The PDK used here is IHP SG13G2 with a modified .lib file: the timing, capacitance and power values were changed, while the .lef, .gds and wire RC files are unchanged. All results below are for the modified .lib, and differ from what the original PDK gives.

===== config.mk =====
export PLATFORM = ihp-sg13g2
export DESIGN_NAME = temporal_encoder
export DESIGN_NICKNAME = d
export VERILOG_FILES = /design/src/rtl/temporal_pkg.sv /design/src/rtl/unary_channel.sv /design/src/rtl/temporal_encoder.sv
export SDC_FILE = /design/constraint.sdc
export NUM_CORES = 1
export LEC_CHECK = 0
export BUFFER_PORTS_ARGS = -buffer_cell sg13g2_buf_4
export CORE_ASPECT_RATIO = 1.4
export CORE_MARGIN = 20
export CORE_UTILIZATION = 58
export CTS_BUF_LIST = sg13g2_buf_4
export CTS_CLUSTER_SIZE = 4
export DETAILED_ROUTE_END_ITERATION = 7
export LIB_FILES = /design/modified/sg13g2_stdcell_typ_1p20V_25C.lib
export PLACE_DENSITY = 0.87
export SLEW_MARGIN = 20
export SYNTH_ARGS = -nofsm -noshare
export SYNTH_HDL_FRONTEND = slang
export SYNTH_SLANG_ARGS = --single-unit

===== constraint.sdc =====
create_clock -name aclk -period 1.66 [get_ports aclk]
set_input_delay 0.332 -clock aclk [delete_from_list [all_inputs] [get_ports aclk]]
set_output_delay 0.332 -clock aclk [all_outputs]
set_load 0.01 [all_outputs]

===== src/rtl/temporal_pkg.sv =====
// Shared types for the temporal (race-logic) encoder: mode encoding and
// the comparison width helper used by every channel.
package temporal_pkg;

  typedef enum logic [1:0] {
    MODE_RISING  = 2'd0,
    MODE_FALLING = 2'd1,
    MODE_PULSE   = 2'd2,
    MODE_RSVD    = 2'd3
  } encoder_mode_t;

  // Wide enough for the value, the gamma time and value + pulse width without overflow.
  function automatic int unsigned cmp_width(int unsigned iw, int unsigned g, int unsigned pw);
    int unsigned w;
    int unsigned tw;
    int unsigned pwb;
    w   = iw;
    tw  = $clog2(g) + 1;
    pwb = $clog2(pw + 1);
    if (tw > w) w = tw;
    if (pwb > w) w = pwb;
    return w + 1;
  endfunction

endpackage


===== src/rtl/unary_channel.sv =====
// One encoding channel: compares the gamma time against the captured value
// and registers the resulting temporal-coded bit.
module unary_channel
  import temporal_pkg::*;
#(
  parameter int unsigned INPUT_WIDTH = 8,
  parameter int unsigned TW          = 4,
  parameter int unsigned G           = 16,
  parameter int unsigned PW          = 8
) (
  input  logic                   aclk,
  input  logic                   grst,
  input  logic                   active_i,
  input  encoder_mode_t          mode_i,
  input  logic [INPUT_WIDTH-1:0] value_i,
  input  logic [TW-1:0]          t_i,
  output logic                   unary_o
);

  localparam int unsigned CW = cmp_width(INPUT_WIDTH, G, PW);

  logic [CW-1:0] t_ext;
  logic [CW-1:0] v_ext;
  logic [CW-1:0] v_end;
  logic          hit;
  logic          unary_d;
  logic          unary_q;

  // Values >= G never match a gamma time, so "no event" falls out of the compares.
  always_comb begin
    t_ext = CW'(t_i);
    v_ext = CW'(value_i);
    v_end = v_ext + CW'(PW);
    hit   = 1'b0;
    case (mode_i)
      MODE_RISING:  hit = (t_ext >= v_ext);
      MODE_FALLING: hit = (t_ext < v_ext);
      MODE_PULSE:   hit = (t_ext >= v_ext) && (t_ext < v_end);
      default:      hit = 1'b0;
    endcase
    unary_d = active_i && hit;
  end

  always_ff @(posedge aclk or negedge grst) begin
    if (!grst) begin
      unary_q <= 1'b0;
    end else begin
      unary_q <= unary_d;
    end
  end

  assign unary_o = unary_q;

endmodule


===== src/rtl/temporal_encoder.sv =====
// Multi-channel temporal encoder: free-running gamma counter, capture
// handshake at the last gamma slot, and per-channel unary encoders.
module temporal_encoder
  import temporal_pkg::*;
#(
  parameter int unsigned NUM_CH            = 4,
  parameter int unsigned INPUT_WIDTH       = 8,
  parameter int unsigned GAMMA_CYCLE_WIDTH = 16,
  parameter int unsigned PULSE_WIDTH       = 8
) (
  input  logic                          aclk,
  input  logic                          grst,
  input  logic                          in_valid,
  output logic                          in_ready,
  input  logic [NUM_CH*INPUT_WIDTH-1:0] binary_input,
  input  logic [1:0]                    mode,
  output logic [NUM_CH-1:0]             unary_output,
  output logic                          gamma_start,
  output logic                          gamma_active
);

  localparam int unsigned     TW     = $clog2(GAMMA_CYCLE_WIDTH);
  localparam logic [TW-1:0]   T_LAST = TW'(GAMMA_CYCLE_WIDTH - 1);

  logic [TW-1:0]                 t_q, t_d;
  logic                          armed_q;
  logic                          active_q, active_d;
  logic                          start_q, start_d;
  encoder_mode_t                 mode_q, mode_d;
  logic [NUM_CH*INPUT_WIDTH-1:0] val_q, val_d;
  logic                          capture;

  assign in_ready = (t_q == T_LAST);

  // armed_q blocks capture on the first edge after reset, so that gamma is always idle.
  always_comb begin
    capture  = in_valid && in_ready && armed_q;
    t_d      = in_ready ? '0 : t_q + TW'(1);
    start_d  = in_ready;
    val_d    = val_q;
    mode_d   = mode_q;
    active_d = active_q;
    if (capture) begin
      val_d    = binary_input;
      mode_d   = encoder_mode_t'(mode);
      active_d = 1'b1;
    end else if (in_ready) begin
      active_d = 1'b0;
    end
  end

  always_ff @(posedge aclk or negedge grst) begin
    if (!grst) begin
      t_q      <= T_LAST;
      armed_q  <= 1'b0;
      active_q <= 1'b0;
      start_q  <= 1'b0;
      mode_q   <= MODE_RISING;
      val_q    <= '0;
    end else begin
      t_q      <= t_d;
      armed_q  <= 1'b1;
      active_q <= active_d;
      start_q  <= start_d;
      mode_q   <= mode_d;
      val_q    <= val_d;
    end
  end

  assign gamma_start  = start_q;
  assign gamma_active = active_q;

  // Channels register f(next value, next time) so each output lines up with its gamma time.
  for (genvar c = 0; c < NUM_CH; c++) begin : g_ch
    unary_channel #(
      .INPUT_WIDTH (INPUT_WIDTH),
      .TW          (TW),
      .G           (GAMMA_CYCLE_WIDTH),
      .PW          (PULSE_WIDTH)
    ) u_ch (
      .aclk     (aclk),
      .grst     (grst),
      .active_i (active_d),
      .mode_i   (mode_d),
      .value_i  (val_d[c*INPUT_WIDTH +: INPUT_WIDTH]),
      .t_i      (t_d),
      .unary_o  (unary_output[c])
    );
  end

endmodule


===== ihp-sg13g2_excerpts/config.mk =====
# Some lines of ihp-sg13g2/config.mk
# A value set with ?= is a default, which the design's own settings replace.
export DONT_USE_CELLS += \
sg13g2_lgcp_1 \
sg13g2_sighold \
sg13g2_slgcp_1 \
sg13g2_dfrbp_2
export MIN_ROUTING_LAYER    ?= Metal2
export MAX_ROUTING_LAYER    ?= Metal5

===== ihp-sg13g2_excerpts/tech.lef =====
# Some lines of ihp-sg13g2/lef/sg13g2_tech.lef
LAYER Metal1
  TYPE ROUTING ;
  DIRECTION HORIZONTAL ;
  PITCH 0.42 ;
  WIDTH 0.16 ;
END Metal1
LAYER Metal2
  TYPE ROUTING ;
  DIRECTION VERTICAL ;
  PITCH 0.48 ;
  WIDTH 0.20 ;
END Metal2
LAYER Metal3
  TYPE ROUTING ;
  DIRECTION HORIZONTAL ;
  PITCH 0.42 ;
  WIDTH 0.20 ;
END Metal3
LAYER Metal4
  TYPE ROUTING ;
  DIRECTION VERTICAL ;
  PITCH 0.48 ;
  WIDTH 0.20 ;
END Metal4
LAYER Metal5
  TYPE ROUTING ;
  DIRECTION HORIZONTAL ;
  PITCH 0.42 ;
  WIDTH 0.20 ;
END Metal5
# Some lines of ihp-sg13g2/lef/sg13g2_stdcell.lef
SITE CoreSite
  CLASS CORE ;
  SIZE 0.48 BY 3.78 ;
END CoreSite

===== ihp-sg13g2_excerpts/setRC.tcl =====
# Some lines of ihp-sg13g2/setRC.tcl
# Resistance in kohm and capacitance in pF, per um of wire. Final timing uses extracted values instead.
set_layer_rc -layer Metal2 -resistance 2.53519E-03 -capacitance 1.69121E-04
set_layer_rc -layer Metal3 -resistance 1.54329E-03 -capacitance 1.82832E-04
set_layer_rc -layer Metal4 -resistance 6.31424E-04 -capacitance 1.66454E-04
set_layer_rc -layer Metal5 -resistance 6.84051E-04 -capacitance 8.57431E-05
set_wire_rc -signal -resistance 2.07259E-03 -capacitance 1.73072E-04
set_wire_rc -clock -resistance 2.48603E-03 -capacitance 1.44812E-04

===== ihp-sg13g2_excerpts/modified/cells.lib =====
/* modified .lib (not the original values) */
/* An excerpt, not the whole library; the values are the modified ones that the flow read. It holds,
   for a selection of cell families, the type with the most total area after synthesis of the first
   run. It also covers part of the worst setup path after layout of the first run. Some of that
   path's arcs have their delay table, with only the index points near the path's slews and loads.
   Where several tables fit an arc's edges, the slowest sets its delay; tables that set no delay on
   this path are left out. Further tables are examples, with their first few index points only.
   Everything else is left out. */
/* /design/modified/sg13g2_stdcell_typ_1p20V_25C.lib (modified) */
library (sg13g2_stdcell_typ_1p20V_25C) {
  delay_model : table_lookup;
  capacitive_load_unit (1,pf);
  leakage_power_unit : "1pW";
  time_unit : "1ns";
  voltage_unit : "1V";
  nom_voltage : 1.2;
  power_lut_template (POWER_7x7ds1) {
    variable_1 : input_transition_time;
    variable_2 : total_output_net_capacitance;
  }
  lu_table_template (TIMING_DELAY_7x7ds1) {
    variable_1 : input_net_transition;
    variable_2 : total_output_net_capacitance;
  }
  power_lut_template (passive_POWER_7x1ds1) {
    variable_1 : input_transition_time;
  }
  cell (sg13g2_a221oi_1) {
    area : 14.5152;
    cell_leakage_power : 86.8208;
    pin (Y) {
      direction : "output";
      function : "!((A1*A2)+(B1*B2)+C1)";
      timing () {
        related_pin : "C1";
        timing_sense : negative_unate;
        timing_type : combinational;
        when : "(!A1 * !A2 * B1 * !B2)";
        cell_rise (TIMING_DELAY_7x7ds1) {
          index_1 ("0.0186, 0.0966, 0.174");
          index_2 ("0.001, 0.0234");
          values ( \
            "0.0571853, 0.214212", \
            "0.0838794, 0.244569", \
            "0.102734, 0.274712" \
          );
        }
      }
    }
    pin (A1) {
      direction : "input";
      capacitance : 0.00418284;
    }
    pin (A2) {
      direction : "input";
      capacitance : 0.00423348;
    }
    pin (B1) {
      direction : "input";
      capacitance : 0.00412359;
    }
    pin (B2) {
      direction : "input";
      capacitance : 0.00425903;
    }
    pin (C1) {
      direction : "input";
      capacitance : 0.00402682;
    }
  }
  cell (sg13g2_and2_1) {
    area : 9.072;
    cell_leakage_power : 64.6767;
    pin (X) {
      direction : "output";
      function : "(A*B)";
      timing () {
        related_pin : "A";
        timing_sense : positive_unate;
        timing_type : combinational;
        cell_rise (TIMING_DELAY_7x7ds1) {
          index_1 ("0.0186, 0.0966, 0.174");
          index_2 ("0.001, 0.0234");
          values ( \
            "0.0424304, 0.0864525", \
            "0.0630318, 0.107677", \
            "0.076551, 0.121725" \
          );
        }
      }
    }
    pin (A) {
      direction : "input";
      capacitance : 0.00272054;
    }
    pin (B) {
      direction : "input";
      capacitance : 0.00271365;
    }
  }
  cell (sg13g2_buf_8) {
    area : 23.5872;
    cell_leakage_power : 443.322;
    pin (X) {
      direction : "output";
      function : "A";
      timing () {
        related_pin : "A";
        timing_sense : positive_unate;
        timing_type : combinational;
        cell_fall (TIMING_DELAY_7x7ds1) {
          index_1 ("0.0966, 0.174");
          index_2 ("0.001, 0.1872");
          values ( \
            "0.103204, 0.17196", \
            "0.128685, 0.19967" \
          );
        }
      }
    }
    pin (A) {
      direction : "input";
      capacitance : 0.0119064;
    }
  }
  cell (sg13g2_dfrbpq_1) {
    area : 48.9888;
    cell_leakage_power : 245.048;
    pin (Q) {
      direction : "output";
      function : "IQ";
      timing () {
        related_pin : "CLK";
        timing_sense : non_unate;
        timing_type : rising_edge;
        cell_fall (TIMING_DELAY_7x7ds1) {
          index_1 ("0.0186, 0.0966, 0.174");
          index_2 ("0.001, 0.0234");
          values ( \
            "0.155828, 0.211209", \
            "0.193813, 0.249322", \
            "0.219349, 0.274828" \
          );
        }
      }
    }
    pin (CLK) {
      direction : "input";
      capacitance : 0.00282507;
      internal_power () {
        rise_power (passive_POWER_7x1ds1) {
          index_1 ("0.0186, 0.0966");
          values ( \
            "0.00673855, 0.0065029" \
          );
        }
      }
    }
    pin (D) {
      direction : "input";
      capacitance : 0.00144801;
    }
    pin (RESET_B) {
      direction : "input";
      capacitance : 0.00518839;
    }
    ff (IQ,IQN) {
      clear : "RESET_B'";
      clocked_on : "CLK";
      next_state : "D";
    }
  }
  cell (sg13g2_inv_1) {
    area : 5.4432;
    cell_leakage_power : 26.4613;
    pin (Y) {
      direction : "output";
      function : "!(A)";
    }
    pin (A) {
      direction : "input";
      capacitance : 0.00312552;
    }
  }
  cell (sg13g2_inv_4) {
    area : 10.8864;
    pin (Y) {
      direction : "output";
      function : "!(A)";
      timing () {
        related_pin : "A";
        timing_sense : negative_unate;
        timing_type : combinational;
        cell_rise (TIMING_DELAY_7x7ds1) {
          index_1 ("0.0186, 0.0966, 0.174");
          index_2 ("0.001, 0.0936, 0.156");
          values ( \
            "0.015039, 0.0759686, 0.115034", \
            "0.0279594, 0.114142, 0.154719", \
            "0.0341738, 0.144306, 0.18976" \
          );
        }
      }
    }
    pin (A) {
      direction : "input";
      capacitance : 0.012231;
    }
  }
  cell (sg13g2_mux2_1) {
    area : 18.144;
    cell_leakage_power : 147.803;
    pin (X) {
      direction : "output";
      function : "(!S*A0)+(S*A1)";
      timing () {
        related_pin : "S";
        timing_sense : positive_unate;
        timing_type : combinational;
        when : "(!A0 * A1)";
        cell_fall (TIMING_DELAY_7x7ds1) {
          index_1 ("0.0186, 0.0966, 0.174");
          index_2 ("0.001, 0.0234");
          values ( \
            "0.076844, 0.123613", \
            "0.0984912, 0.145422", \
            "0.114088, 0.161974" \
          );
        }
      }
      timing () {
        related_pin : "S";
        timing_sense : negative_unate;
        timing_type : combinational;
        when : "(A0 * !A1)";
        cell_fall (TIMING_DELAY_7x7ds1) {
          index_1 ("0.0186, 0.0966, 0.174, 0.3294");
          index_2 ("0.001, 0.0234");
          values ( \
            "0.098411, 0.145326", \
            "0.122114, 0.168978", \
            "0.137219, 0.183999", \
            "0.158885, 0.205732" \
          );
        }
      }
      internal_power () {
        related_pin : "S";
        rise_power (POWER_7x7ds1) {
          index_1 ("0.0186, 0.0966, 0.174");
          index_2 ("0.001, 0.0234");
          values ( \
            "0.00535529, 0.00557985", \
            "0.0053014, 0.00551457", \
            "0.005283, 0.00545439" \
          );
        }
      }
    }
    pin (A0) {
      direction : "input";
      capacitance : 0.00283616;
    }
    pin (A1) {
      direction : "input";
      capacitance : 0.0029423;
    }
    pin (S) {
      direction : "input";
      capacitance : 0.00515132;
    }
  }
  cell (sg13g2_nand2_2) {
    area : 10.8864;
    pin (Y) {
      direction : "output";
      function : "!(A*B)";
      timing () {
        related_pin : "A";
        timing_sense : negative_unate;
        timing_type : combinational;
        cell_fall (TIMING_DELAY_7x7ds1) {
          index_1 ("0.0186, 0.0966, 0.174");
          index_2 ("0.001, 0.0468, 0.078");
          values ( \
            "0.0288694, 0.133626, 0.202784", \
            "0.0506108, 0.17668, 0.246679", \
            "0.0628778, 0.214077, 0.288369" \
          );
        }
      }
    }
    pin (A) {
      direction : "input";
      capacitance : 0.00670994;
    }
    pin (B) {
      direction : "input";
      capacitance : 0.00685576;
    }
  }
  cell (sg13g2_nand3_1) {
    area : 9.072;
    cell_leakage_power : 60.1575;
    pin (Y) {
      direction : "output";
      function : "!(A*B*C)";
    }
    pin (A) {
      direction : "input";
      capacitance : 0.00345572;
    }
    pin (B) {
      direction : "input";
      capacitance : 0.00361139;
    }
    pin (C) {
      direction : "input";
      capacitance : 0.003575;
    }
  }
  cell (sg13g2_nor4_1) {
    area : 10.8864;
    cell_leakage_power : 71.8285;
    pin (Y) {
      direction : "output";
      function : "!(A+B+C+D)";
      timing () {
        related_pin : "D";
        timing_sense : negative_unate;
        timing_type : combinational;
        cell_rise (TIMING_DELAY_7x7ds1) {
          index_1 ("0.0186, 0.0966");
          index_2 ("0.001, 0.0234, 0.039");
          values ( \
            "0.0613029, 0.292988, 0.450719", \
            "0.0823367, 0.314898, 0.473366" \
          );
        }
      }
      internal_power () {
        related_pin : "D";
        rise_power (POWER_7x7ds1) {
          index_1 ("0.0186, 0.0966, 0.174");
          index_2 ("0.001, 0.0234, 0.039");
          values ( \
            "0.00375512, 0.00407491, 0.00406271", \
            "0.00357902, 0.00383395, 0.00386591", \
            "0.00368413, 0.00376239, 0.00379784" \
          );
        }
      }
    }
    pin (A) {
      direction : "input";
      capacitance : 0.00433079;
    }
    pin (B) {
      direction : "input";
      capacitance : 0.00435435;
    }
    pin (C) {
      direction : "input";
      capacitance : 0.00430988;
    }
    pin (D) {
      direction : "input";
      capacitance : 0.00410726;
    }
  }
  cell (sg13g2_o21ai_1) {
    area : 9.072;
    cell_leakage_power : 78.5168;
    pin (Y) {
      direction : "output";
      function : "!((A1+A2)*B1)";
      timing () {
        related_pin : "A1";
        timing_sense : negative_unate;
        timing_type : combinational;
        cell_rise (TIMING_DELAY_7x7ds1) {
          index_1 ("0.0186, 0.0966, 0.174");
          index_2 ("0.001, 0.0234");
          values ( \
            "0.0601573, 0.201264", \
            "0.0858135, 0.230429", \
            "0.102496, 0.255389" \
          );
        }
      }
    }
    pin (A1) {
      direction : "input";
      capacitance : 0.00374242;
    }
    pin (A2) {
      direction : "input";
      capacitance : 0.00370807;
    }
    pin (B1) {
      direction : "input";
      capacitance : 0.00356269;
    }
  }
  cell (sg13g2_or2_1) {
    area : 9.072;
    cell_leakage_power : 50.5538;
    pin (X) {
      direction : "output";
      function : "(A+B)";
    }
    pin (A) {
      direction : "input";
      capacitance : 0.00251812;
    }
    pin (B) {
      direction : "input";
      capacitance : 0.00234306;
    }
  }
  cell (sg13g2_or4_2) {
    area : 16.3296;
    pin (X) {
      direction : "output";
      function : "(A+B+C+D)";
      timing () {
        related_pin : "B";
        timing_sense : positive_unate;
        timing_type : combinational;
        cell_fall (TIMING_DELAY_7x7ds1) {
          index_1 ("0.0186, 0.0966");
          index_2 ("0.0468, 0.078");
          values ( \
            "0.209255, 0.237749", \
            "0.225929, 0.2543" \
          );
        }
      }
    }
    pin (A) {
      direction : "input";
      capacitance : 0.00261928;
    }
    pin (B) {
      direction : "input";
      capacitance : 0.00254503;
    }
    pin (C) {
      direction : "input";
      capacitance : 0.00251277;
    }
    pin (D) {
      direction : "input";
      capacitance : 0.00242562;
    }
  }
  cell (sg13g2_tiehi) {
    area : 7.2576;
    cell_leakage_power : 24.9684;
    pin (L_HI) {
      direction : "output";
      function : "1";
    }
  }
  cell (sg13g2_xnor2_1) {
    area : 14.5152;
    cell_leakage_power : 142.18;
    pin (Y) {
      direction : "output";
      function : "!(A^B)";
      timing () {
        related_pin : "A";
        timing_sense : non_unate;
        timing_type : combinational;
        cell_rise (TIMING_DELAY_7x7ds1) {
          index_1 ("0.0186, 0.0966, 0.174");
          index_2 ("0.001, 0.0234, 0.039");
          values ( \
            "0.0598357, 0.205057, 0.303982", \
            "0.0901316, 0.240441, 0.339767", \
            "0.108952, 0.271004, 0.371187" \
          );
        }
      }
    }
    pin (A) {
      direction : "input";
      capacitance : 0.00826403;
    }
    pin (B) {
      direction : "input";
      capacitance : 0.00747982;
    }
  }
}

(results with the modified .lib)
# [The excerpt's cells in the synthesized netlist of the first run]
[synth_cell_usage] cell="dfrbpq_1" n=45 area_um2=2204.5
[synth_cell_usage] cell="mux2_1" n=28 area_um2=508.0
[synth_cell_usage] cell="nor4_1" n=17 area_um2=185.1
[synth_cell_usage] cell="buf_8" n=6 area_um2=141.5
[synth_cell_usage] cell="nand3_1" n=15 area_um2=136.1
[synth_cell_usage] cell="o21ai_1" n=15 area_um2=136.1
[synth_cell_usage] cell="a221oi_1" n=9 area_um2=130.6
[synth_cell_usage] cell="and2_1" n=8 area_um2=72.6
[synth_cell_usage] cell="or2_1" n=5 area_um2=45.4
[synth_cell_usage] cell="inv_1" n=8 area_um2=43.5
[synth_cell_usage] cell="xnor2_1" n=2 area_um2=29.0
[synth_cell_usage] cell="inv_4" n=1 area_um2=10.9
[synth_cell_usage] cell="nand2_2" n=1 area_um2=10.9
[synth_cell_usage] cell="tiehi" n=1 area_um2=7.3
[synth_cell_usage] cell="other types (15)" n=95 area_um2=908.7
[synth_cell_usage] cell="total" n=256 area_um2=4570.1

# [Slew, load and delay along the final worst setup path of the first run]
# Loads are pin plus wire capacitance. Wire resistance can move a delay away from a plain table lookup.
[layout_launch] kind="register to register" launch_clock_arrival_ns=0.2428
[layout_arcs] cell="dfrbpq_1" arc="CLK -> Q" edge_in_out="rise -> fall" input_wire_delay_ns=0.0000 in_slew_ns=0.0470 fanout=4 output_load_pF=0.0194 cell_delay_ns=0.2149
[layout_arcs] cell="or4_2" arc="B -> X" edge_in_out="fall -> fall" input_wire_delay_ns=0.0001 in_slew_ns=0.0678 fanout=6 output_load_pF=0.0489 cell_delay_ns=0.2215
[layout_arcs] cell="inv_4" arc="A -> Y" edge_in_out="fall -> rise" input_wire_delay_ns=0.0006 in_slew_ns=0.0789 fanout=7 output_load_pF=0.0434 cell_delay_ns=0.0612
[layout_arcs] cell="nand2_2" arc="A -> Y" edge_in_out="rise -> fall" input_wire_delay_ns=0.0013 in_slew_ns=0.0544 fanout=5 output_load_pF=0.0352 cell_delay_ns=0.1243
[layout_arcs] cell="buf_8" arc="A -> X" edge_in_out="fall -> fall" input_wire_delay_ns=0.0004 in_slew_ns=0.1226 fanout=7 output_load_pF=0.0531 cell_delay_ns=0.1301
[layout_arcs] cell="buf_4" arc="A -> X" edge_in_out="fall -> fall" input_wire_delay_ns=0.0026 in_slew_ns=0.0389 fanout=4 output_load_pF=0.0247 cell_delay_ns=0.0913
[layout_arcs] cell="mux2_1" arc="S -> X" edge_in_out="fall -> fall" input_wire_delay_ns=0.0002 in_slew_ns=0.0340 fanout=2 output_load_pF=0.0101 cell_delay_ns=0.1000
[layout_arcs] cell="or4_1" arc="A -> X" edge_in_out="fall -> fall" input_wire_delay_ns=0.0001 in_slew_ns=0.0384 fanout=2 output_load_pF=0.0140 cell_delay_ns=0.1532
[layout_arcs] cell="a221oi_1" arc="C1 -> Y" edge_in_out="fall -> rise" input_wire_delay_ns=0.0002 in_slew_ns=0.0486 fanout=1 output_load_pF=0.0065 cell_delay_ns=0.1062
[layout_arcs] cell="mux2_1" arc="S -> X" edge_in_out="rise -> fall" input_wire_delay_ns=0.0001 in_slew_ns=0.1380 fanout=1 output_load_pF=0.0045 cell_delay_ns=0.1374
[layout_arcs] cell="nor4_1" arc="D -> Y" edge_in_out="fall -> rise" input_wire_delay_ns=0.0000 in_slew_ns=0.0290 fanout=1 output_load_pF=0.0044 cell_delay_ns=0.0989
[layout_capture] arrival_time_ns=1.6874 t_required_ns=1.7614 path_slack_ns=0.0740

(results with the modified .lib)
==> run_results.csv, run 1 <==
group,metric,value,unit
run_status,outcome,"finished, final reports clean",
place,hpwl,7.10,mm
timing,fin_ws,0.0740,ns
timing,finalHoldViolations,0,
grt,grt_max_degree,9,
final_layout,drive_above_1_share,20.8,%
critical_path,path_common_cell,"mux2_1",
final_layout,fin_cells,337,
flow_run,maxCapViolations,0,
timing,clock_skew,0.00497,ns
critical_path,arrival,1.69,ns
timing,fmax,0.631,GHz
timing,worst_slew_pin_slew,0.253,ns
power,leakagePower,84.5,nW
yosys,synth.cell_area,4570,um2
yosys,synth_seq_cells,45,
grt,track_usage,7.36,%
final_layout,syn2layout_area_growth,19.4,%
critical_path,critPathSlowestCell,"or4_2",
yosys,synth_nets,293,
timing,min_period,1.59,ns
grt,antenna_found_initial,0,
timing,drv_fanout,0,
detailed_routing,drt-total-wl,8.51,mm
clocking,clk_pin_slew_worst_paths,0.05,ns
place,preCtsSetupSlack,-0.0102,ns
die,num_rows,27,
grt,grt_pass1_vias,2145,
clocking,htreeDepth,3,
power,power.density,296,nW/um2
power,ir_drop,3.26,mV
yosys,syn_area_per_cell,17.9,um2
die,start_util,60.2,%
hold_path,hold_class,"in -> reg",
yosys,ys_types,29,
detailed_routing,drtPass1Iterations,4,
yosys,synthCells,256,
detailed_routing,wl_per_cell,25.2,um
final_layout,final_util,71.9,%
timing,slew_viol_final,0,
die,fp.dieW,115,um
grt,grt_overflow,0,
timing,rsz0062_at_grt,"yes",
detailed_routing,ant_nets,0,
clocking,clockBufferDepth,2,
timing,setup_viol,0,
critical_path,start_kind,"register",
clocking,clk_latency,0.24,ns
place,gp_congestion,0.490,
detailed_routing,vias,2156,
critical_path,crit_fanout,7,
grt,grt_pass1_wl,13.7,mm
detailed_routing,drt-vias-per-instance,6.40,
timing,timing.setup.tns,0,ns
critical_path,end_kind,"register",
place,port_buffers,43,
yosys,yosysSeqAreaShare,48.2,%
final_layout,n_antenna_cell,0,
timing,relSlewSlack,89.9,%
clocking,root_buffer,"buf_4",
die,die-area,16700,um2
critical_path,cpPeakStageDelay,0.22,ns
critical_path,crit_required,1.76,ns
die,die_y,145,um
clocking,cts_tree,"built",
die,core_area,7590,um2
die,num_io_pins,44,
yosys,yosysWarnings,1,
detailed_routing,route.detailed.drc,0,
place,placed_cells,324,
critical_path,crit_chain,"or4_2 -> inv_4 -> nand2_2 -> buf_8 -> buf_4 -> mux2_1 -> or4_1 -> a221oi_1 -> mux2_1 -> nor4_1",
final_layout,nNetsFinal,373,
critical_path,critPathKind,"reg -> reg",
timing,period_share,95.5,%
timing,whs,0.255,ns
clocking,cts.sinks,45,
die,n_tap_cell,0,
clocking,cts-buffers-inserted,9,
detailed_routing,initialDrtViolationCount,161,
==> placed cells by master, fill, tap and decap left out <==
cell type	Yosys	routed
inv_4	1	1
or2_1	5	5
a22oi_1	9	9
inv_1	8	11
nor3_2	1	1
nand2_2	1	1
buf_1	9	34
buf_8	6	2
o21ai_1	15	15
nand2b_1	3	3
buf_2	3	6
or4_2	0	1
tiehi	1	1
a21o_1	4	4
mux2_1	28	28
a21oi_1	6	6
a221oi_1	9	9
nand2_1	17	17
xnor2_1	2	2
and3_1	4	4
buf_4	0	55
or4_1	2	1
nor4_1	17	17
a21oi_2	1	1
nor3_1	13	13
nand3_1	15	15
and2_1	8	8
nor2_1	20	20
dfrbpq_1	45	45
nor4_2	2	2
==> critical path, delay by kind of cell, from the launching register on <==
kind | cells | cell delay (ns)
AO/OA/AOI/OAI | 1 | 0.11
buffers and inverters | 3 | 0.28
flip-flops | 1 | 0.21
multiplexers | 2 | 0.24
AND/OR/NAND/NOR | 4 | 0.59
==> per-layer routing <==
layer	global-route usage, %	up-vias	wire [um]
Metal1	-	1125	-
Metal2	20.2	949	4830
Metal3	9.98	82	3120
Metal4	0.249	0	552
Metal5	0	-	0
==> where the power goes <==
| group | internal [W] | total, W | switching (W) |
|---|---|---|---|
| combinational | 0.000102 | 0.000249 | 0.000147 |
| clock | 0.000145 | 0.000387 | 0.000242 |
| sequential | 0.000945 | 0.000982 | 0.0000363 |
==> path summary, 6_finish.rpt <==
check / start / endpoint / slack (ns) / cells past startpoint
max: t_q[1] / g_ch[3].u_ch.unary_o / 0.07 / 10
min: binary_input[15] / val_q[15] / 0.26 / 2
max reg2reg: t_q[1] / g_ch[3].u_ch.unary_o / 0.07 / 10
min reg2reg: val_q[28] / val_q[28] / 0.29 / 1
max in group asynchronous: grst / mode_q[0] / 0.84 / 3
min in group asynchronous: grst / val_q[24] / 0.29 / 1
==> synthesized netlist by cell type <==
| master | count | area share [%] |
|---|---|---|
| dfrbpq_1 | 45 | 48 |
| mux2_1 | 28 | 11 |
| nor2_1 | 20 | 3.2 |
| nand2_1 | 17 | 2.7 |
| nor4_1 | 17 | 4.0 |
| nand3_1 | 15 | 3.0 |
| o21ai_1 | 15 | 3.0 |
| nor3_1 | 13 | 2.6 |
| a221oi_1 | 9 | 2.9 |
| a22oi_1 | 9 | 2.1 |
| buf_1 | 9 | 1.4 |
| and2_1 | 8 | 1.6 |
| inv_1 | 8 | 0.95 |
| a21oi_1 | 6 | 1.2 |
| buf_8 | 6 | 3.1 |
| or2_1 | 5 | 0.99 |
| a21o_1 | 4 | 1.1 |
| and3_1 | 4 | 1.1 |
| buf_2 | 3 | 0.60 |
| nand2b_1 | 3 | 0.60 |
| nor4_2 | 2 | 0.95 |
| or4_1 | 2 | 0.64 |
| xnor2_1 | 2 | 0.64 |
| a21oi_2 | 1 | 0.32 |
| buf_16 | 1 | 0.99 |
| inv_4 | 1 | 0.24 |
| nand2_2 | 1 | 0.24 |
| nor3_2 | 1 | 0.36 |
| tiehi | 1 | 0.16 |
==> cell type report <==
cell class              instances  area [um2]
clock inverters                 3        16.3
fillers                       343        2140
inverters                       9        54.4
repair buffers                 88        1020
clock buffers                   9         131
tie cells                       1        7.26
flip-flops and latches         45        2200
multi-input cells             182        2030
==> stage by stage <==
step	total power, W	cell area, um2
after floorplan	0.00112	4570
after global placement	0.00123	5300
after detailed placement	0.00124	5300
after CTS	0.00163	5440
after global routing	0.00170	5460
final	0.00162	5460
==> timing repair <==
| item | in CTS | in global routing |
|---|---|---|
| hold buffers | 0 | 0 |
| resized for setup | 0 | 2 |
| setup buffers | 0 | 1 |
| endpoints found under the setup margin | 0 | 3 |
==> flip-flops by register name, indices dropped and copies added (netlist names) <==
register,count
val_q,32
gamma_start,1
g_ch.u_ch.unary_o,4
mode_q,2
t_q,4
armed_q,1
gamma_active,1
==> cells by family after synthesis <==
kind of cell	synth area share, %
compound gates	10.6
xor+xnor	0.635
buf+inv	7.31
flops	48.2
mux	11.1
other cells	0.159
simple gates	22.0
Note: power is estimated with default switching activity, not from simulation.
==> inputs of run 2 (changes only) <==
--- a/config.mk
+++ b/config.mk
@@ -7,9 +7,8 @@
 export LEC_CHECK = 0
 export BUFFER_PORTS_ARGS = -buffer_cell sg13g2_buf_4
 export CORE_ASPECT_RATIO = 1.4
-export CORE_MARGIN = 20
 export CORE_UTILIZATION = 58
-export CTS_BUF_LIST = sg13g2_buf_4
+export CTS_BUF_LIST = sg13g2_buf_2
 export CTS_CLUSTER_SIZE = 4
 export DETAILED_ROUTE_END_ITERATION = 7
 export LIB_FILES = /design/modified/sg13g2_stdcell_typ_1p20V_25C.lib
(results with the modified .lib)
==> run_results.csv, run 2 (synthesis gave the netlist of run 1 again) <==
group,metric,value,unit
detailed_routing,wl_per_cell,25.6,um
final_layout,fin_cells,337,
timing,worst_slew_pin_slew,0.244,ns
clocking,cts.sinks,45,
place,placed_cells,320,
clocking,cts-buffers-inserted,9,
final_layout,nFillCells,347,
timing,relSlewSlack,90.3,%
critical_path,critPathKind,"reg -> reg",
detailed_routing,wl_metal2,4.71,mm
timing,setup_viol,0,
critical_path,r2r_start,"t_q[2]",
die,core_area,7590,um2
detailed_routing,vias,2195,
timing,slew_viol_final,0,
place,hpwl,7.05,mm
final_layout,final_common_cell,"buf_4",
final_layout,largest_reg_flops,32,
hold_path,min_from,"binary_input[20]",
final_layout,largest_register,"val_q",
die,num_rows,27,
final_layout,n_antenna_cell,0,
detailed_routing,wl_metal4,717,um
critical_path,start_kind,"register",
grt,grt_pass1_wl,14.2,mm
clocking,htreeDepth,3,
clocking,clk_pin_slew_worst_paths,0.08,ns
die,n_tap_cell,0,
detailed_routing,ant_nets,0,
timing,whs,0.208,ns
run_status,outcome,"finished, final reports clean",
die,die-area,15400,um2
critical_path,crit_start,"t_q[2]",
final_layout,nNetsFinal,373,
die,fp.dieW,110,um
critical_path,crit_required,1.82,ns
power,leakagePower,84.2,nW
place,preCtsSetupSlack,0.0137,ns
hold_path,hold_class,"in -> reg",
final_layout,most-common-layout-cells,"46 x buf_4, 41 x dfrbpq_1, 30 x buf_1",
clocking,hold_buffers,0,
timing,drv_fanout,0,
die,start_util,60.2,%
die,num_io_pins,44,
detailed_routing,drt-vias-per-instance,6.51,
grt,antenna_found_initial,0,
clocking,root_buffer,"buf_2",
critical_path,crit_fanout,8,
place,gp_congestion,0.511,
timing,fin_ws,0.111,ns
grt,track_usage,8.29,%
clocking,clk_latency,0.29,ns
timing,fmax,0.645,GHz
grt,grt_pass1_vias,2215,
detailed_routing,initialDrtViolationCount,261,
power,power.density,284,nW/um2
detailed_routing,route.detailed.drc,0,
critical_path,end_kind,"register",
power,ir_drop,4.62,mV
detailed_routing,drtPass1Iterations,4,
critical_path,arrival,1.71,ns
clocking,cts_tree,"built",
timing,period_share,93.3,%
final_layout,drive_above_1_share,23.4,%
detailed_routing,drt-total-wl,8.61,mm
detailed_routing,wl_metal3,3.19,mm
flow_run,maxCapViolations,0,
place,port_buffers,43,
grt,grt_overflow,0,
timing,clock_skew,0.0113,ns
grt,grt_max_degree,9,
final_layout,syn2layout_area_growth,18.8,%
timing,min_period,1.55,ns
clocking,clockBufferDepth,2,
die,die_y,140,um
timing,finalHoldViolations,0,
power,p_total,0.00154,W
run 2: changes by cell type in the layout (fill, tap and decap cells not counted):
cell	before	now
buf_4	55	46
nor3_2	1	2
nor3_1	13	12
dfrbpq_2	0	4
buf_2	6	19
dfrbpq_1	45	41
buf_1	34	30
run 2: repair_timing:
item / 4_1_cts / 5_1_grt
setup buffers: 0 / 5
resized for setup: 0 / 10
endpoints found under the setup margin: 0 / 4
run 2: critical path, cell delays in order, from the launching register on:
cell	delay [ns]
dfrbpq_2	0.21
or4_2	0.21
buf_1	0.14
o21ai_1	0.14
a22oi_1	0.10
a221oi_1	0.24
buf_1	0.13
nand2_1	0.06
a21o_1	0.12
a22oi_1	0.07
run 2: metal layers:
metal	track usage (%)	vias to the layer above	part of all wire [%]
Metal2	23.6	958	55
Metal1	-	1130	-
Metal5	0	-	0
Metal4	0.755	0	8.3
Metal3	10.7	107	37
run 2: layout make-up:
| type | instances | area (um2) | area share, % |
|---|---|---|---|
| Inverter | 9 | 54.4 | 1.00 |
| Multi-Input combinational cell | 182 | 2030 | 37.5 |
| Clock buffer | 9 | 81.6 | 1.50 |
| Sequential cell | 45 | 2210 | 40.7 |
| Timing Repair Buffer | 88 | 1020 | 18.9 |
| Clock inverter | 3 | 16.3 | 0.301 |
| Tie cell | 1 | 7.26 | 0.134 |
run 2: power by group:
group	total [W]	switching (W)	internal [W]
logic	0.000250	0.000149	0.000102
registers	0.000979	0.0000376	0.000941
clock network	0.000311	0.000232	0.0000791
total	0.00154	0.000418	0.00112
run 2: per-stage QoR:
| stage | TNS (ns) | instance area (um2) | util (%) |
|---|---|---|---|
| detailed placement | 0 | 5260 | 69.3 |
| finish | 0 | 5430 | 71.5 |
| CTS | 0 | 5360 | 70.6 |
| global route | -0.0186 | 5430 | 71.5 |
| floorplan | 0 | 4570 | - |
| global placement | 0 | 5260 | 69.3 |
run 2: path summary, 6_finish.rpt:
path,cells past startpoint,to,slack [ns]
max,9,g_ch[0].u_ch.unary_o,0.11
min,2,val_q[20],0.21
max reg2reg,9,g_ch[0].u_ch.unary_o,0.11
min reg2reg,1,val_q[31],0.30
max in group asynchronous,3,val_q[16],0.96
min in group asynchronous,1,gamma_start,0.24
==> inputs of run 3 (changes only) <==
--- a/config.mk
+++ b/config.mk
@@ -6,14 +6,14 @@
 export NUM_CORES = 1
 export LEC_CHECK = 0
 export BUFFER_PORTS_ARGS = -buffer_cell sg13g2_buf_4
-export CORE_ASPECT_RATIO = 1.4
+export CORE_ASPECT_RATIO = 2
 export CORE_UTILIZATION = 58
 export CTS_BUF_LIST = sg13g2_buf_2
 export CTS_CLUSTER_SIZE = 4
 export DETAILED_ROUTE_END_ITERATION = 7
+export GPL_TIMING_DRIVEN = 0
 export LIB_FILES = /design/modified/sg13g2_stdcell_typ_1p20V_25C.lib
 export PLACE_DENSITY = 0.87
-export SLEW_MARGIN = 20
 export SYNTH_ARGS = -nofsm -noshare
 export SYNTH_HDL_FRONTEND = slang
 export SYNTH_SLANG_ARGS = --single-unit
(results with the modified .lib)
==> run_results.csv, run 3 (synthesis gave the netlist of run 1 again) <==
group,metric,value,unit
critical_path,cp_num_buf_inv,5,
timing,min_period,1.72,ns
power,p_total,0.00158,W
detailed_routing,vias,2503,
run_status,violations,"setup timing",
power,p_sw_share,28.9,%
detailed_routing,drt-vias-per-instance,6.95,
place,port_buffers,43,
clocking,cts.sinks,45,
grt,grt_pass1_wl,16.1,mm
power,leakagePower,79.0,nW
grt,track_usage,9.74,%
detailed_routing,wl_per_cell,29.7,um
place,place_area,5350,um2
critical_path,crit_fanout,8,
final_layout,most-common-layout-cells,"47 x buf_4, 44 x buf_1, 42 x dfrbpq_1",
critical_path,end_kind,"register",
critical_path,path_common_cell,"nor4_2",
power,ir_drop,2.08,mV
timing,finalHoldViolations,0,
power,power.density,269,nW/um2
final_layout,largest_reg_flops,32,
timing,fin_ws,-0.0633,ns
timing,drv_fanout,0,
power,p_int,0.00112,W
die,core_area,7550,um2
flow_run,maxCapViolations,0,
clocking,root_buffer,"buf_2",
final_layout,n_antenna_cell,0,
power,p_switching,0.000457,W
final_layout,final_area,5890,um2
final_layout,fin_cells,360,
detailed_routing,drtPass1Iterations,4,
clocking,clk_latency,0.30,ns
die,fp.dieW,97.8,um
critical_path,cpPeakStageDelay,0.23,ns
clocking,htreeDepth,3,
die,n_tap_cell,0,
grt,antenna_found_initial,0,
power,clockPowerShare,21.0,%
die,start_util,60.6,%
power,comb_power_share,17.4,%
detailed_routing,route.detailed.drc,0,
critical_path,start_kind,"register",
clocking,hold_buffers,0,
critical_path,arrival,1.89,ns
die,die_y,161,um
final_layout,drive_above_1_share,25.8,%
timing,setup_viol,4,
hold_path,hold_class,"in -> reg",
place,preCtsSetupSlack,-0.968,ns
final_layout,seq_area,2210,um2
timing,fmax,0.580,GHz
critical_path,crit_required,1.82,ns
critical_path,critPathSlowestCell,"dfrbpq_2",
die,num_rows,32,
power,seqPwrFrac,61.7,%
die,num_io_pins,44,
final_layout,nNetsFinal,396,
detailed_routing,initialDrtViolationCount,218,
place,placed_cells,320,
place,gp_congestion,0.497,
timing,relSlewSlack,86.6,%
die,die-area,15700,um2
timing,period_share,104,%
final_layout,final_common_cell,"buf_4",
critical_path,cpLargestDelayFamily,"simple AND/OR/NAND/NOR gates",
timing,slew_viol_final,0,
detailed_routing,ant_nets,0,
timing,rsz0062_at_grt,"yes",
grt,grt_overflow,0,
clocking,cts_tree,"built",
detailed_routing,drt-total-wl,10.7,mm
critical_path,critPathKind,"reg -> reg",
clocking,cts-buffers-inserted,9,
final_layout,syn2layout_area_growth,28.8,%
timing,worst_slew_pin_slew,0.336,ns
critical_path,crit_chain,"or4_1 -> buf_8 -> inv_8 -> buf_16 -> nand2_2 -> buf_8 -> buf_16 -> nor4_2 -> nor4_2 -> a221oi_1 -> mux2_1 -> nor4_2",
clocking,clockBufferDepth,2,
clocking,clk_pin_slew_worst_paths,0.08,ns
place,hpwl,7.77,mm
grt,grt_pass1_vias,2379,
timing,clock_skew,0.0132,ns
final_layout,largest_register,"val_q",
run_status,outcome,"finished with violations",
final_layout,nFillCells,295,
final_layout,multi_input_area,2080,um2
grt,grt_max_degree,9,
final_layout,final_util,78.0,%
## run 3: changes by cell type in the layout (fill, tap and decap cells not counted), moves of 2 or more
cell	delta
buf_1	+14
buf_16	+4
buf_8	+5
nand2_1	-2
nand2_2	+2
nor4_1	-3
nor4_2	+3
## run 3: through the flow
stage | hold slack, ns | setup TNS, ns
final | 0.197 | -0.0983
after global routing | 0.159 | -0.507
after CTS | 0.193 | -0.343
after detailed placement | 0.279 | -16.68
after global placement | 0.277 | -0.806
after floorplan | 0.267 | 0
## run 3: layer usage
| metal | vias up | routed length (um) | GRT usage [%] |
|---|---|---|---|
| Metal1 | 1168 | - | - |
| Metal2 | 1143 | 5790 | 27.9 |
| Metal3 | 180 | 3520 | 10.6 |
| Metal4 | 12 | 1370 | 2.81 |
| Metal5 | - | 13 | 0 |
## run 3: worst paths after layout
path	startpoint	slack, ns	cells after the start	to
worst min register to register	val_q[30]	0.30	1	val_q[30]
worst min-delay path	binary_input[22]	0.20	2	val_q[22]
worst max register to register	t_q[1]	-0.06	12	g_ch[3].u_ch.unary_o
min in group asynchronous	grst	0.38	2	val_q[1]
max in group asynchronous	grst	0.70	4	val_q[5]
worst max-delay path	t_q[1]	-0.06	12	g_ch[3].u_ch.unary_o
## run 3: repair_timing
| item | CTS | global route |
|---|---|---|
| pin swaps | 16 | 23 |
| setup buffers | 21 | 12 |
| gates resized for setup | 41 | 7 |
| setup endpoints to repair | 34 | 12 |
## run 3: final cells by class
class,instances,area share [%]
buffer,16,4.10
clock buffer,9,1.39
clock inverter,3,0.277
inverter,9,1.05
multi-input combinational,182,35.3
sequential,45,37.5
tie,1,0.123
timing repair buffer,95,20.2
## run 3: power by group through the flow
stage	sequential, W	clock [W]	combinational, W
detailed placement	0.000990	0	0.000247
CTS	0.000975	0.000328	0.000259
finish	0.000976	0.000332	0.000275
floorplan	0.000980	0	0.000142
global placement	0.000987	0	0.000233
global route	0.000979	0.000375	0.000298
